[config.mk]
export PLATFORM = asap7
export DESIGN_NAME = rvfi_mem_harness
export DESIGN_NICKNAME = d
export VERILOG_FILES = /design/src/rtl/rvfi_harness_pkg.sv /design/src/rtl/rvfi_mem_store.sv /design/src/rtl/rvfi_mem_harness.sv
export SDC_FILE = /design/constraint.sdc
export NUM_CORES = 1
export LEC_CHECK = 0
export ABC_AREA = 1
export BUFFER_PORTS_ARGS = -buffer_cell BUFx2_ASAP7_75t_R
export CAP_MARGIN = 20
export CORE_MARGIN = 0.5
export CORE_UTILIZATION = 33
export CORNER = WC
export DETAILED_ROUTE_END_ITERATION = 6
export PLACE_DENSITY_LB_ADDON = 0.08
export SYNTH_ARGS = -nofsm -noshare
export SYNTH_HDL_FRONTEND = slang
export SYNTH_HIERARCHICAL = 1
export SYNTH_MINIMUM_KEEP_SIZE = 0
export SYNTH_SLANG_ARGS = --single-unit
[constraint.sdc]
# times in ps, capacitances in fF
create_clock -name clock -period 290 [get_ports clock]
set_clock_uncertainty 15 [all_clocks]
set_input_delay 0 -clock clock [delete_from_list [all_inputs] [get_ports clock]]
set_output_delay 0 -clock clock [all_outputs]
set_load 10 [all_outputs]
[src/rtl/rvfi_harness_pkg.sv]
// rvfi_harness_pkg: shared types and helpers for the RVFI memory harness.
// The request record is sized to the widest supported configuration; each
// module slices out the lanes it was parameterised for.
package rvfi_harness_pkg;

  localparam int MAX_ADDR_W = 64;
  localparam int MAX_DATA_W = 64;
  localparam int MAX_MASK_W = MAX_DATA_W / 8;

  typedef enum logic [1:0] {
    IDLE = 2'd0,
    WAIT = 2'd1,
    RESP = 2'd2
  } state_t;

  typedef struct packed {
    logic [MAX_ADDR_W-1:0] addr;
    logic [MAX_MASK_W-1:0] rmask;
    logic [MAX_MASK_W-1:0] wmask;
    logic [MAX_DATA_W-1:0] wdata;
  } mem_req_t;

  // Expand a byte-lane mask into a bit mask (one byte of ones per set lane).
  function automatic logic [MAX_DATA_W-1:0] lane_mask(input logic [MAX_MASK_W-1:0] byte_mask);
    logic [MAX_DATA_W-1:0] bits;
    bits = '0;
    for (int i = 0; i < MAX_MASK_W; i++) begin
      bits[i*8 +: 8] = {8{byte_mask[i]}};
    end
    return bits;
  endfunction

endpackage

[src/rtl/rvfi_mem_store.sv]
// rvfi_mem_store: DEPTH-word byte-writable flop array backing the harness.
// Only instantiated when RVFI_MEM_BACKING_EN is defined. Read is
// combinational from the addressed word; writes merge the enabled lanes.
module rvfi_mem_store
  import rvfi_harness_pkg::*;
#(
  parameter int DATA_W = 32,
  parameter int DEPTH  = 16,
  localparam int MASK_W = DATA_W / 8,
  localparam int IDX_W  = $clog2(DEPTH)
) (
  input  logic              clock,
  input  logic              reset,
  input  logic              we,
  input  logic [IDX_W-1:0]  idx,
  input  logic [MASK_W-1:0] wmask,
  input  logic [DATA_W-1:0] wdata,
  output logic [DATA_W-1:0] rdata
);

  logic [DATA_W-1:0]     mem [DEPTH];
  logic [MAX_DATA_W-1:0] wbits_full;
  logic [DATA_W-1:0]     wbits;
  logic                  unused_bits;

  assign wbits_full  = lane_mask(MAX_MASK_W'(wmask));
  assign wbits       = wbits_full[DATA_W-1:0];
  assign unused_bits = ^wbits_full;
  assign rdata       = mem[idx];

  // Clear every word on reset, otherwise merge the enabled write lanes
  always_ff @(posedge clock) begin
    if (reset) begin
      for (int i = 0; i < DEPTH; i++) begin
        mem[i] <= '0;
      end
    end else if (we) begin
      mem[idx] <= (mem[idx] & ~wbits) | (wdata & wbits);
    end
  end

endmodule

[src/rtl/rvfi_mem_harness.sv]
// rvfi_mem_harness: valid/ready memory model for the RVFI harness.
// Each accepted request waits min(rnd_wait, MAX_WAIT) cycles, then issues a
// one-cycle response. Define RVFI_MEM_BACKING_EN to back it with a word store;
// without it writes are dropped and reads return rnd_data under the read mask.
module rvfi_mem_harness
  import rvfi_harness_pkg::*;
#(
  parameter int ADDR_W   = 32,
  parameter int DATA_W   = 32,
  parameter int MAX_WAIT = 3,
  parameter int DEPTH    = 16,
  localparam int MASK_W  = DATA_W / 8,
  localparam int WAIT_W  = (MAX_WAIT > 0) ? $clog2(MAX_WAIT + 1) : 1
) (
  input  logic              clock,
  input  logic              reset,
  input  logic              req_valid,
  output logic              req_ready,
  input  logic [ADDR_W-1:0] req_addr,
  input  logic [MASK_W-1:0] req_rmask,
  input  logic [MASK_W-1:0] req_wmask,
  input  logic [DATA_W-1:0] req_wdata,
  input  logic [WAIT_W-1:0] rnd_wait,
  input  logic [DATA_W-1:0] rnd_data,
  output logic              rsp_valid,
  output logic [DATA_W-1:0] rsp_rdata,
  output logic              rsp_err
);

  state_t                state;
  state_t                next_state;
  logic [WAIT_W-1:0]     cnt;
  logic [WAIT_W-1:0]     next_cnt;
  logic                  accept;
  mem_req_t              req;
  logic                  is_err;
  logic [MAX_DATA_W-1:0] rmask_bits;
  logic [DATA_W-1:0]     read_word;
  logic                  unused_bits;

  assign is_err     = (|req.rmask) && (|req.wmask);
  assign rmask_bits = lane_mask(req.rmask);

`ifdef RVFI_MEM_BACKING_EN
  localparam int IDX_W = $clog2(DEPTH);

  logic              store_we;
  logic [DATA_W-1:0] store_rdata;

  // A conflicting request never touches the store; the write lands on the RESP edge.
  assign store_we  = (state == RESP) && !is_err && (|req.wmask);
  assign read_word = store_rdata;

  rvfi_mem_store #(
    .DATA_W (DATA_W),
    .DEPTH  (DEPTH)
  ) u_store (
    .clock (clock),
    .reset (reset),
    .we    (store_we),
    .idx   (req.addr[IDX_W+1:2]),
    .wmask (req.wmask[MASK_W-1:0]),
    .wdata (req.wdata[DATA_W-1:0]),
    .rdata (store_rdata)
  );
`else
  assign read_word = rnd_data;
`endif

  assign unused_bits = ^{req, rmask_bits, rnd_data, DEPTH == 0};

  // Next-state, wait counter and accept decode
  always_comb begin
    next_state = state;
    next_cnt   = cnt;
    accept     = 1'b0;
    case (state)
      IDLE: begin
        if (req_valid) begin
          accept = 1'b1;
          if (int'(rnd_wait) > MAX_WAIT) begin
            next_cnt = WAIT_W'(MAX_WAIT);
          end else begin
            next_cnt = rnd_wait;
          end
          if (next_cnt == WAIT_W'(0)) begin
            next_state = RESP;
          end else begin
            next_state = WAIT;
          end
        end else begin
          next_state = IDLE;
        end
      end
      WAIT: begin
        next_cnt = cnt - WAIT_W'(1);
        if (cnt == WAIT_W'(1)) begin
          next_state = RESP;
        end else begin
          next_state = WAIT;
        end
      end
      RESP: begin
        next_state = IDLE;
      end
      default: begin
        next_state = IDLE;
        next_cnt   = WAIT_W'(0);
      end
    endcase
  end

  // State, counter and captured request; reset wins over a same-cycle request
  always_ff @(posedge clock) begin
    if (reset) begin
      state <= IDLE;
      cnt   <= WAIT_W'(0);
      req   <= '0;
    end else begin
      state <= next_state;
      cnt   <= next_cnt;
      if (accept) begin
        req <= '{addr:  MAX_ADDR_W'(req_addr),
                 rmask: MAX_MASK_W'(req_rmask),
                 wmask: MAX_MASK_W'(req_wmask),
                 wdata: MAX_DATA_W'(req_wdata)};
      end
    end
  end

  // Response decode from the state register; data and error are zero outside the strobe
  always_comb begin
    req_ready = (state == IDLE);
    rsp_valid = (state == RESP) && !reset;
    rsp_err   = rsp_valid && is_err;
    if (rsp_valid && !is_err) begin
      rsp_rdata = read_word & rmask_bits[DATA_W-1:0];
    end else begin
      rsp_rdata = '0;
    end
  end

endmodule
# Word-level counts from Yosys, hierarchy flattened
# Cells that the tools add are included.
# Widths: inputs -> output; s select.
[word_totals]
register_bits = 12
in_bits = 109
output_inout_bits = 35
[op_classes]
add_sub_neg = 1
n_eq_ne = 4
n_mux = 9
bitwise_logic = 2
n_reduce_logical = 11
[op_table]
columns = ["cell", "count"]
rows = [
  ["$and 32x32->32", 1],
  ["$mux 32", 1],
  ["$mux 2", 4],
  ["$reduce_or 4->1", 2],
  ["$pmux 2 s3", 1],
  ["$eq 2x1->1 const B", 2],
  ["$logic_and 1x1->1", 4],
  ["$logic_not 2->1", 2],
  ["$pmux 2 s2", 1],
  ["$eq 2x2->1 const B", 1],
  ["$logic_not 1->1", 2],
  ["$mux 1", 2],
  ["$ne 2x2->1 const B", 1],
  ["$reduce_and 2->1", 1],
  ["$sub 2x1->2 const B", 1],
  ["$not 1->1", 1],
]

# Logic depth before layout (Yosys ltp)
# Gate-level depths: netlist of the first run.
[depth]
word_depth = 5
ltp_mapped = 7
depth_no_buf = 5

# Worst setup path after synthesis of the first run
# Ideal clock, no wire load.
[synth_path]
path_type = "register -> output"
from = "register state[1]"
to = "output port rsp_rdata[10]"
arrival_time_ps = 391.5
path_slack_ps = -116.5
stages_incl_launch_ff = 7
path_buffers = 2
path_cell_list = "DFFHQNx1 > INVx1 > AND3x1 > BUFx6f > OAI21x1 > BUFx6f > NOR2x1"
[synth_via]
elab_chain_cells = 4
[synth_lines]
columns = ["item", "line_no", "text"]
rows = [
  ["start: declaration", "rvfi_mem_harness.sv:30", "state_t state;"],
  ["start signal: assignment", "rvfi_mem_harness.sv:120", "state <= next_state;"],
  ["$eq 2x2->1", "rvfi_mem_harness.sv:134", "rsp_valid = (state == RESP) && !reset;"],
  ["$logic_and 1x1->1", "rvfi_mem_harness.sv:134", ""],
  ["named net rsp_valid", "rvfi_mem_harness.sv:25", "output logic rsp_valid,"],
  ["$logic_and 1x1->1", "rvfi_mem_harness.sv:136", "if (rsp_valid && !is_err) begin"],
  ["$mux 32", "rvfi_mem_harness.sv:136", ""],
  ["end: declaration", "rvfi_mem_harness.sv:26", "output logic [DATA_W-1:0] rsp_rdata,"],
]
# The timed path passes the listed nets, and every way through them passes these cells.

# Final worst setup path of the first run
[layout_path]
from = "register state[1]"
to = "output port rsp_rdata[10]"
[layout_via]
elab_chain_cells = 4
[layout_lines]
columns = ["item", "line_no"]
rows = [
  ["$eq 2x2->1", "rvfi_mem_harness.sv:134"],
  ["$logic_and 1x1->1", "rvfi_mem_harness.sv:134"],
  ["$logic_and 1x1->1", "rvfi_mem_harness.sv:136"],
  ["$mux 32", "rvfi_mem_harness.sv:136"],
]
# No other way between the ends.

==> results of run 1 <==
placed cells by master, fill, tap and decap left out:
| cell type | netlist | routed |
|---|---|---|
| NOR2x1_ASAP7_75t_R | 38 | 6 |
| AOI21x1_ASAP7_75t_R | 12 | 12 |
| AND3x1_ASAP7_75t_R | 3 | 1 |
| OAI21x1_ASAP7_75t_R | 4 | 4 |
| OR2x2_ASAP7_75t_R | 1 | 1 |
| INVx5_ASAP7_75t_R | 1 | 1 |
| AO21x1_ASAP7_75t_R | 4 | 4 |
| BUFx2_ASAP7_75t_R | 2 | 85 |
| BUFx12f_ASAP7_75t_R | 0 | 9 |
| BUFx6f_ASAP7_75t_R | 5 | 42 |
| BUFx3_ASAP7_75t_R | 0 | 2 |
| NAND3x1_ASAP7_75t_R | 1 | 1 |
| AND2x4_ASAP7_75t_R | 0 | 2 |
| INVx1_ASAP7_75t_R | 10 | 9 |
| DFFHQNx1_ASAP7_75t_R | 12 | 12 |
| AND3x4_ASAP7_75t_R | 0 | 2 |
| AND2x2_ASAP7_75t_R | 3 | 1 |
| INVx2_ASAP7_75t_R | 0 | 1 |
| NAND2x2_ASAP7_75t_R | 0 | 7 |
| NAND2x1_ASAP7_75t_R | 57 | 50 |
| BUFx4f_ASAP7_75t_R | 0 | 2 |
| NOR2x2_ASAP7_75t_R | 1 | 33 |
worst max-delay path by stage:
| stage | to | slack, ps | cells after the start |
|---|---|---|---|
| floorplan | rsp_rdata[10] | -85 | 6 |
| global placement | rsp_rdata[31] | -42 | 6 |
| detailed placement | rsp_rdata[31] | -45 | 6 |
| CTS | rsp_rdata[10] | -95 | 7 |
| global route | rsp_rdata[23] | -115 | 7 |
| finish | rsp_rdata[10] | -96 | 7 |
what timing repair did:
action | CTS | global route
hold buffers | 22 | 0
hold endpoints to repair | 12 | 0
pin swaps | 3 | 13
gates resized for setup | 126 | 29
setup endpoints to repair | 45 | 47
setup buffers | 5 | 5
cloned | 3 | 0
area by class of cell:
cell class,count,area [sq um],share of cell area
Sequential cell,12,3.50,0.101
Multi-Input combinational cell,124,14.1,0.406
Timing Repair Buffer,136,14.8,0.426
Clock buffer,4,0.335,0.00967
Tap cell,50,1.46,0.0421
Inverter,11,0.554,0.0160
critical path, stage by stage, from the launching register on:
cell and delay [ps]:
DFFHQNx1_ASAP7_75t_R 92, INVx2_ASAP7_75t_R 21, AND3x4_ASAP7_75t_R 44, OAI21x1_ASAP7_75t_R 20, BUFx6f_ASAP7_75t_R 40, BUFx12f_ASAP7_75t_R 35, NOR2x2_ASAP7_75t_R 18, BUFx6f_ASAP7_75t_R 35
registers in the layout, indices dropped and copies added (netlist names):
register  cells
state         2
req           8
cnt           2
per-layer routing:
| layer | track usage | wire (microns) | vias to the layer above | share of wire |
|---|---|---|---|---|
| M7 | 0 | 0 | - | 0 |
| M5 | 0.0410 | 31 | 0 | 0.072 |
| M3 | 0.182 | 211 | 103 | 0.49 |
| M1 | - | - | 733 | - |
| M6 | 0 | 0 | 0 | 0 |
| M4 | 0.0297 | 42 | 40 | 0.097 |
| M2 | 0.179 | 146 | 832 | 0.34 |
kinds of logic (layout without fill, tap and decap cells):
kind of cell    after synthesis  after routing  share of synthesized area
compound gates               20             20                      0.135
buf+inv                      18            151                     0.0865
flops                        12             12                      0.214
simple gates                104            104                      0.564
through the flow:
| stage | cell area, sq um | hold slack, ps |
|---|---|---|
| 3_5_place_dp | 27.0 | 27.4 |
| 3_3_place_gp | 27.0 | 26.6 |
| 4_1_cts | 33.3 | 0.674 |
| 5_1_grt | 34.7 | 1.69 |
| 2_1_floorplan | 18.1 | -0.547 |
| 6_report | 34.7 | 1.37 |
power by group through the flow:
stage | Clock, mW | Combinational (mW) | Sequential (mW)
floorplan | 0 | 0.0353 | 0.0463
global placement | 0 | 0.0551 | 0.0465
detailed placement | 0 | 0.0552 | 0.0465
CTS | 0.0268 | 0.0654 | 0.0450
global route | 0.0284 | 0.0739 | 0.0452
finish | 0.0270 | 0.0708 | 0.0450
==> results.md, run 1 <==
- The half-perimeter wire length of the detailed placement result is 303 microns.
- The kind of path behind the tightest hold check is primary input to flip-flop.
- The number of cells on the worst reg-to-reg path is 6.
- Data on the critical path arrives at its endpoint at 371 ps.
- Synthesis instantiated 15 different standard cells from the library.
- The number of synthesis warnings is 32.
- In this run the power spent charging and discharging nets is ~0.052 mW.
- Of the total power, the share spent switching nets is 0.366.
- The source of the worst hold timing path is req_valid.
- The worst hold path terminates at req[65].
- In this run the deepest clock path goes through 2 buffers.
- The mean routed wirelength per cell is 1.28 microns.
- Dividing total power by cell area gives a power density of ~4100 nW/um^2.
- The element type at the critical path end is an output port.
- The count of port buffers added during placement is between 70 and 80.
- The flow ran to the end, but the final reports show violations.
- Sorting the synthesized cells by area gives the leading types as NAND2x1_ASAP7_75t_R, DFFHQNx1_ASAP7_75t_R, NOR2x1_ASAP7_75t_R, AOI21x1_ASAP7_75t_R, BUFx6f_ASAP7_75t_R.
- The worst pin sits at a relative slew slack of 0.754.
- The total power draw is between 0.1 and 0.15 mW.
- Summing over every cut layer, the via total after detailed routing is ~1.7k.
- For this run, the leading register cell type out of synthesis is DFFHQNx1_ASAP7_75t_R.
- The count of standard-cell rows is 25.
- A synthesized cell averages about 0.11 sq um.
- For this design the static power due to leakage is 624 nW.
- The cell depth of the worst hold path is 4.
- The final sum of negative setup slack is -3091 ps.
- The part of the total power dissipated in combinational logic is 0.496.
- The congestion estimate from routability-driven global placement came to approximately 0.50.
- The clock input transition at the sequential cells of the worst setup and hold paths is 39 ps.
- The post-detailed-routing wire length is roughly 430 microns.
- The y dimension of the die is around 8 microns.
- At the worst endpoint, the required time is 275 ps.
- Counting the fill cells in the layout gives 244.
- The hold violation total from the final report is 0.
- The global-route total usage across every layer is 0.0888.
- The overflow left after global routing is 0.
- The net count reported at finish is roughly 400.
- The first global-routing pass estimated about 750 microns of wire.
- In this run the worst path has a maximum fanout of 6.
- The share of the Yosys chip area taken by registers is 0.214.
- The layout-stage area growth over the synthesis result is 112%.
- The startpoint type of the worst setup path is a flip-flop.
- Yosys instantiated no cell more often than NAND2x1_ASAP7_75t_R.
- Before antenna repair, the detailed router went through 4 iterations.
- The post-detailed-route count of antenna-violating nets is 0.
- The number of buffers inserted during clock tree synthesis is 3.
- The worst register-to-register path begins at state[1].
- The cell taking the most area after synthesis is NAND2x1_ASAP7_75t_R.
- The via count of the first global-routing pass is roughly 1.8k.
- The number of placed instances, taps included, is 303.
- After floorplanning, the core was sized to cover approximately 47 sq um.
- The fraction of synthesized cell area taken by the top area cell type is 0.305.
- The number of storage elements in the synthesis netlist is 12.
- The final-report max-slew violation count was 0.
- The internal portion of the total power is 0.0900 mW.
- The number of DRC markers in iteration 0 is 6.
- Subtracting the final worst setup slack from the clock period gives ~390 ps.
- The final core utilization is 0.737.
- Timing would allow up to roughly 2600 MHz.
- In the synthesized netlist the async set-or-reset flop fraction comes to 0.
- The CTS tree is done.
- In the finished design, the share of the clock period the worst path needs comes to 1.33.
- The max-capacitance violation count is 0.
- The total number of clock tree sinks is 12.
- The width of the die is 8.04 microns.
- For this configuration, the core starts out at a cell density of 0.348.
- The top-level I/O count is 144.
- The final instance count without filler cells is 337.
- The count of H-tree levels built during CTS is 1.
- The source-to-sink clock delay at the later pin of the worst-skew pair is between 60 and 70 ps.
- The endpoint of the worst register-to-register path is req[72].
- The die covers ~65 sq um.
- For flop-to-flop paths, the worst setup slack is -14 ps.
- The largest vdd supply drop is between 1000 and 1500 uV.
- The source of the critical timing path is state[1].
- The average via count per standard cell is just over 5.
- The count of unresolved DRC violations after routing is 0.
- Sorting the synthesized cells by how often they occur yields NAND2x1_ASAP7_75t_R, NOR2x1_ASAP7_75t_R, AOI21x1_ASAP7_75t_R, DFFHQNx1_ASAP7_75t_R, INVx1_ASAP7_75t_R.
- After technology mapping, the gate count stands at approximately 150.
- The buffer type at the clock tree root is BUFx2_ASAP7_75t_R.
- After synthesis the cells add up to about 16 sq um.
- OpenSTA, run right after detailed placement, puts the worst setup slack at -45.2 ps.
- The critical path is of the flip-flop to output port type.
- Setup violations remaining at the end of the flow were counted as 40.
- The total inserted antenna cells is 0.
- The proportion of layout cells with a drive suffix above 1 is 0.655.
- The share of total power dissipated in the clock network is 0.189.
- Across all setup checks in the final design, the least slack found is -95.8 ps.
- The largest net degree at the start of global routing is 10.
- The number of nets handed over by synthesis was about 260.
- For the pin with the worst max-slew slack, the measured transition is roughly 79 ps.
- The portion of total power attributed to sequential cells is 0.315.
- Setup repair after global routing could not meet its margin everywhere.
- The final reports fail on negative setup slack.
No activity file was read; power rests on OpenSTA's default activity.
==> inputs of run 2 (changes only) <==
- CELL_PAD_IN_SITES_DETAIL_PLACEMENT: not set -> 1
- CELL_PAD_IN_SITES_GLOBAL_PLACEMENT: not set -> 1
- CORE_UTILIZATION: 33 -> 21
==> run 2 against run 1 <==
  * The flow still finishes with violations (negative setup slack)
  * Core utilization down 27 points
  * First-iteration DRC count rose to 9.8 times the previous value
  * Clock power down 2%
  * Critical endpoint is now rsp_rdata[24]
==> results.md, run 2 (synthesized netlist as in run 1, its figures left out) <==
- The largest net degree at the start of global routing is 10.
- In this design, the stage delay of the slowest critical-path cell is between 80 and 90 ps.
- The final estimated routing congestion in global placement is 0.489.
- Headroom to the max-slew limit came out at 0.749.
- The layout-stage area growth over the synthesis result is 116%.
- In the post-route analysis, the smallest setup slack over all paths is -92.1 ps.
- For this run, the total global-route usage over all layers was measured as 0.0630.
- After detailed routing, the wire length on M2 is 180 microns.
- The final-report max-slew violation count is 0.
- The max-capacitance violation count is 0.
- The M3 wire length is about 220 microns.
- Setup repair after global routing could not meet its margin everywhere.
- The first-pass GRT wire length is a little over 800 microns.
- The endpoint of the worst register-to-register path is req[72].
- The time the worst path needs with I/O delays and setup is around 380 ps.
- For the worst-skew pair, the clock arrives at the later sink with an insertion delay of slightly above 60 ps.
- The run finished, with violations left.
- The checks that failed: negative setup slack.
- The repair_antennas step left the layout with diodes totalling 0.
- The top achievable clock speed is about 2600 MHz.
- The number of flip-flops in the largest register is 8.
- The count of port buffers added during placement is slightly below 80.
- The routed design has ~460 microns of wire.
- For the pin with the worst max-slew slack, the measured transition is roughly 80 ps.
- The routed wire length on M4 is around 33 microns.
- The total number of clock tree sinks is 12.
- The hold violation total from the final report is 0.
- In the layout the commonest cells are BUFx2_ASAP7_75t_R, NAND2x1_ASAP7_75t_R, BUFx6f_ASAP7_75t_R.
- The count of H-tree levels built during CTS is 1.
- Grouping stages by cell kind, the critical path spends the most delay in buffers and inverters.
- The die covers between 90 and 100 sq um.
- The register with the most flip-flops in the final layout is req.
- The top-level I/O count is ~140.
- In this run the most critical hold path is launched from rnd_wait[1].
- The number of search-and-repair iterations in the first detailed-routing pass is 3.
- The half-perimeter wire length of the detailed placement result is ~370 microns.
- The most common library cell in the layout ignoring fill and taps is BUFx2_ASAP7_75t_R.
- In this run the static leakage power is 628 nW.
- Counting cells, the worst reg-to-reg path comes to 6.
- The cell depth of the worst hold path is 5.
- In this run the clock root is driven by a BUFx2_ASAP7_75t_R.
- The critical-path cell with the highest stage delay is DFFHQNx1_ASAP7_75t_R.
- The number of buffers inserted during clock tree synthesis is 3.
- The post-detailed-route count of antenna-violating nets is 0.
- The worst reg2reg path startpoint is state[0].
- The min-delay analysis places its worst path in the category primary input to flip-flop.
- For this design the ratio of total power to cell area is approximately 4100 nW/um^2.
- The starting density of the core is 0.216.
- The largest registers in the layout are req: 8 flops, cnt: 2 flops, state: 2 flops.
- The mean routed wirelength per cell is 1.30 microns.
- Traced cell by cell, the critical path runs through NAND2x1 > NOR2x1 > OAI21x1 > BUFx6f > BUFx12f > NOR2x2 > BUFx6f.
- The dominant cell type by count on the critical path is BUFx6f_ASAP7_75t_R.
- The worst setup path is captured at an output port.
- In the final design database the tool counted ~400 nets.
- The y dimension of the die is between 9 and 10 microns.
- In this run the horizontal extent of the chip is 9.83 microns.
- The path length in cells of the critical path is 7.
- For the worst setup path, the data required time is around 280 ps.
- Measured on the finished design, the core utilization comes to 0.468.
- The CTS tree is done.
- Setup violations remaining at the end of the flow were counted as between 40 and 50.
- The number of vias in the routed layout is 1,692.
- In the routed design, unresolved DRC markers number 0.
- Together, buffers and inverters on the worst path number 3.
- After global routing the overflow that remains totals 0.
- STA puts the critical path data arrival time at between 300 and 400 ps.
- The startpoint type of the worst setup path is a flip-flop.
- Using the TritonRoute via totals, the vias-per-cell ratio works out to roughly 4.8.
- Across all hold checks on the routed design, the worst slack comes to between 6 and 7 ps.
- The setup check on the worst reg-to-reg path leaves a slack of -13 ps.
- In this run, the number of DRC markers left after iteration 0 of detailed routing was 59.
- The path type of the worst setup path is flip-flop to output port.
- The floorplan has 32 rows.
- The largest vdd supply drop is around 1400 uV.
- The clock passes through at most 2 buffers.
- After clock tree synthesis, the clock-pin slew on the worst setup and hold paths is 38 ps.
- Power comes to 0.144 mW.
- The via count of the first global-routing pass was 1,818.
- The path with the worst hold slack has its endpoint at cnt[1].
- The area of the core is approximately 76 sq um.
- In the finished design, the share of the clock period the worst path needs comes to 1.32.
- The maximum fanout along the worst path is 8.
- In the final layout, the share of cells above drive strength 1 is 0.656.
-- run 2: layer usage --
metal / GRT usage / part of all wire / vias up
M5: 0.0208 / 0.060 / 0
M2: 0.136 / 0.39 / 823
M7: 0 / 0 / -
M4: 0.0209 / 0.071 / 42
M1: - / - / 741
M6: 0 / 0 / 0
M3: 0.128 / 0.48 / 86
-- run 2: report_power, final --
| group | switching, mW | total, mW | internal (mW) |
|---|---|---|---|
| clock network | 0.0132 | 0.0264 | 0.0131 |
| logic | 0.0365 | 0.0723 | 0.0352 |
| registers | 0.00199 | 0.0449 | 0.0429 |
| total | 0.0517 | 0.144 | 0.0913 |
-- run 2: final cells by class --
| type | instances | area [sq um] |
|---|---|---|
| Clock buffer | 4 | 0.335 |
| Tap cell | 64 | 1.87 |
| Inverter | 11 | 0.554 |
| Fill cell | 539 | 40.2 |
| Timing Repair Buffer | 140 | 15.1 |
| Multi-Input combinational cell | 124 | 14.0 |
| Sequential cell | 12 | 3.50 |
-- run 2: how the worst max path moves through the flow --
stage	startpoint	end	slack [ps]
after floorplan	state[1]	rsp_rdata[10]	-85
after global placement	state[1]	rsp_rdata[31]	-46
after detailed placement	state[1]	rsp_rdata[31]	-50
after CTS	req[64]	rsp_rdata[29]	-94
after global routing	state[1]	rsp_rdata[24]	-110
final	req[67]	rsp_rdata[24]	-92
-- run 2: stage by stage --
stage / std cells / setup TNS, ps / area (sq um) / setup WS, ps
3_3_place_gp: 320 / -1314 / 27.6 / -45.6
3_5_place_dp: 320 / -1422 / 27.6 / -50.0
6_report: 355 / -2997 / 35.3 / -92.1
5_1_grt: 355 / -3712 / 35.3 / -110
2_1_floorplan: 154 / -2791 / 18.1 / -85.2
4_1_cts: 352 / -3046 / 34.1 / -94.2
-- run 2: timing repair --
action,in CTS,in global routing
hold buffers,22,0
gates resized for setup,133,23
cloned,1,0
endpoints found under the hold margin,12,0
setup buffers,5,7
pin swaps,7,9
endpoints found under the setup margin,45,47
-- run 2: worst min-delay path, delay by kind of cell --
| kind | cells | cell delay (ps) |
|---|---|---|
| AOI/OAI and AO/OA | 1 | 14 |
| and+or+nand+nor | 2 | 42 |
| buffers and inverters | 2 | 51 |
==> inputs of run 3 (changes only) <==
- REMOVE_ABC_BUFFERS: not set -> 1
==> run 3 against run 2 <==
  * The flow still finishes with violations (negative setup slack)
  * Wire length is 1.7% higher
  * Sequential cell count is the same
  * Combinational power is 11% lower
==> results.md, run 3 (synthesized netlist as in run 1, its figures left out) <==
- In this run the critical register-to-register path is launched from state[0].
- The flow ran to the end, but the final reports show violations.
- The width of the die is between 9 and 10 microns.
- The path type of the worst setup path is flip-flop to output port.
- Across the whole layout, storage elements account for between 3 and 4 sq um.
- The data arrival time of the critical path is approximately 380 ps.
- The actual slew at the worst max-slew pin is 79.3 ps.
- For this design the top-level I/O count stands at between 100 and 150.
- The first-pass GRT wire length is approximately 780 microns.
- Summing all multi-input logic gate instances after layout gives between 10 and 15 sq um.
- Counting the buffers created by CTS gives 3.
- The kind of path behind the tightest hold check is primary input to flip-flop.
- Leaving out fill and tap cells, the most frequent cell in the layout is BUFx2_ASAP7_75t_R.
- The cell sitting at the root of the clock tree is a BUFx2_ASAP7_75t_R.
- Of the cells placed in the final design, the portion with a size suffix greater than 1 is 0.571.
- The post-detailed-routing wire length is roughly 470 microns.
- The total leakage power is around 550 nW.
- The register with the most flip-flops in the final layout is req.
- The first detailed-routing pass took 2 iterations.
- The hold violation total from the final report is 0.
- The tree built by TritonCTS fans out to 12 sinks.
- For the worst-skew pair, the clock arrives at the later sink with an insertion delay of about 62 ps.
- The power density over the cells is ~4200 nW/um^2.
- Together, buffers and inverters on the worst path number 4.
- The total inserted antenna cells is 0.
- The total power draw is 0.136 mW.
- The critical-path cell with the highest stage delay is DFFHQNx1_ASAP7_75t_R.
- Detailed routing placed a total of about 220 microns of wire on M3.
- The count of H-tree levels built during CTS is 1.
- Setup violations remaining at the end of the flow were counted as 47.
- The area of the core is 75.6 sq um.
- In this design, the critical path's most frequently occurring cell is BUFx6f_ASAP7_75t_R.
- In this design, the stage delay of the slowest critical-path cell is around 86 ps.
- The global-route total usage across every layer is 0.0615.
- The element type at the critical path end is an output port.
- Leaving out fill and tap cells, the most frequent cells in the layout are BUFx2_ASAP7_75t_R, NAND2x1_ASAP7_75t_R, BUFx6f_ASAP7_75t_R.
- The source of the worst hold timing path is req_valid.
- The number of vias in the routed layout is 1,683.
- The count of port buffers added during placement is about 80.
- The final-report max-slew violation count is 0.
- IR analysis of the VDD net gives a maximum drop of roughly 1200 uV.
- Of all nets on the critical path, the largest fanout is 5.
- The clock input transition at the sequential cells of the worst setup and hold paths is 38 ps.
- TritonCTS built the clock tree.
- The count of nets left with antenna violations once routing finished came out at 0.
- Dividing the final minimum period by the clock period gives 1.35.
- From synthesis to final layout, the design area changed by 98.1%.
- The floorplan has 32 rows.
- Entering global routing, the biggest net connects 10 pins.
- The critical path starts at state[1].
- The worst max-slew margin expressed relative to the limit is 0.752.
- The cell area after placement is roughly 25 sq um.
- For this block, wires on M2 add up to around 180 microns.
- The worst path setup slack after routing is -101 ps.
- The average via count per standard cell is about 4.8.
- The final reports fail on negative setup slack.
- After filler insertion, the fill cell instance count of the layout stands at ~530.
- After layout, the minimum clock period comes to 391 ps.
- The count of unresolved DRC violations after routing is 0.
- The overflow left after global routing is 0.
- The longest clock path from root to sink contains 2 buffers.
- For this run, the post-layout net count is between 300 and 400.
- The largest registers in the layout are req: 8 flops, cnt: 2 flops, state: 2 flops.
- The signal on the critical path passes through INVx1 > AND3x2 > OAI21x1 > BUFx3 > BUFx6f > NOR2x1 > BUFx6f.
- The category of cells accounting for the largest share of critical-path delay is buffers and inverters.
- Setup repair after global routing could not meet its margin everywhere.
- STA classifies the critical path startpoint as a flip-flop.
- The y dimension of the die is roughly 10 microns.
- For this configuration, the core starts out at a cell density of 0.216.
- The detailed router finished its first iteration with 14 violations.
- The via count of the first global-routing pass is ~1.8k.
- The half-perimeter wire length of the detailed placement result is 345 microns.
- Dividing the detail-routed wire length by the instance count gives 1.33 microns.
- Max-cap violations in this run came to 0.
- The final estimated routing congestion in global placement is approximately 0.55.
- The top achievable clock speed is approximately 2600 MHz.
- The die outline area is 96.6 sq um.
- The register with the most flip-flops in the layout has 8 of them.
- At the worst endpoint, the required time is around 280 ps.
- The routed wire length on M4 is 46 microns.
- The post-route cell area is about 32 sq um.
==> run 3: cell types whose count changed in the layout (fill, tap and decap cells not counted), sizes merged <==
cell,previous run,this run
BUF,144,142
==> run 3: worst register-to-register path: stages, from the launching register on <==
cell	delay, ps
DFFHQNx1_ASAP7_75t_R	86
BUFx2_ASAP7_75t_R	37
BUFx2_ASAP7_75t_R	30
BUFx6f_ASAP7_75t_R	31
AND2x4_ASAP7_75t_R	32
BUFx3_ASAP7_75t_R	33
AO21x1_ASAP7_75t_R	36
AOI21x1_ASAP7_75t_R	18
==> run 3: repair_timing <==
| action | in CTS | in global routing |
|---|---|---|
| setup buffers | 8 | 6 |
| endpoints found under the hold margin | 12 | 1 |
| cloned | 2 | 0 |
| resized for setup | 123 | 20 |
| hold buffers | 22 | 1 |
| pin swaps | 5 | 4 |
| setup endpoints to repair | 45 | 47 |
==> run 3: final cells by class <==
type	instances	area share
Timing Repair Buffer	138	0.422
Multi-Input combinational cell	124	0.386
Sequential cell	12	0.108
Tap cell	64	0.0576
Inverter	11	0.0166
Clock buffer	4	0.0103
==> run 3: final timing paths <==
check	end	slack, ps	cells past startpoint
setup reg to reg	req[66]	-50	7
setup / recovery	rsp_rdata[29]	-101	7
hold / removal	req[64]	3	4
hold reg to reg	req[64]	84	2
==> run 3: per-layer routing <==
layer | share of wire | vias to the layer above | GRT usage
M1 | - | 737 | -
M2 | 0.38 | 817 | 0.131
M3 | 0.48 | 89 | 0.121
M4 | 0.098 | 40 | 0.0296
M5 | 0.042 | 0 | 0.0182
M6 | 0 | 0 | 0
M7 | 0 | - | 0
==> run 3: through the flow <==
stage	std cells	hold slack [ps]	util	setup slack [ps]	TNS [ps]
floorplan	147	-23.7	-	-334	-11010
global placement	312	28.1	0.333	-38.4	-1175
detailed placement	312	28.0	0.333	-37.7	-1175
CTS	348	1.69	0.412	-108	-3542
global route	353	1.60	0.429	-122	-4493
finish	353	3.22	0.429	-101	-3677
==> run 3: power breakdown <==
group          internal, mW  leakage [nW]  switching (mW)  total, mW
sequential           0.0429          32.8         0.00193     0.0448
clock                0.0131          4.71          0.0137     0.0269
combinational        0.0309           516          0.0331     0.0645
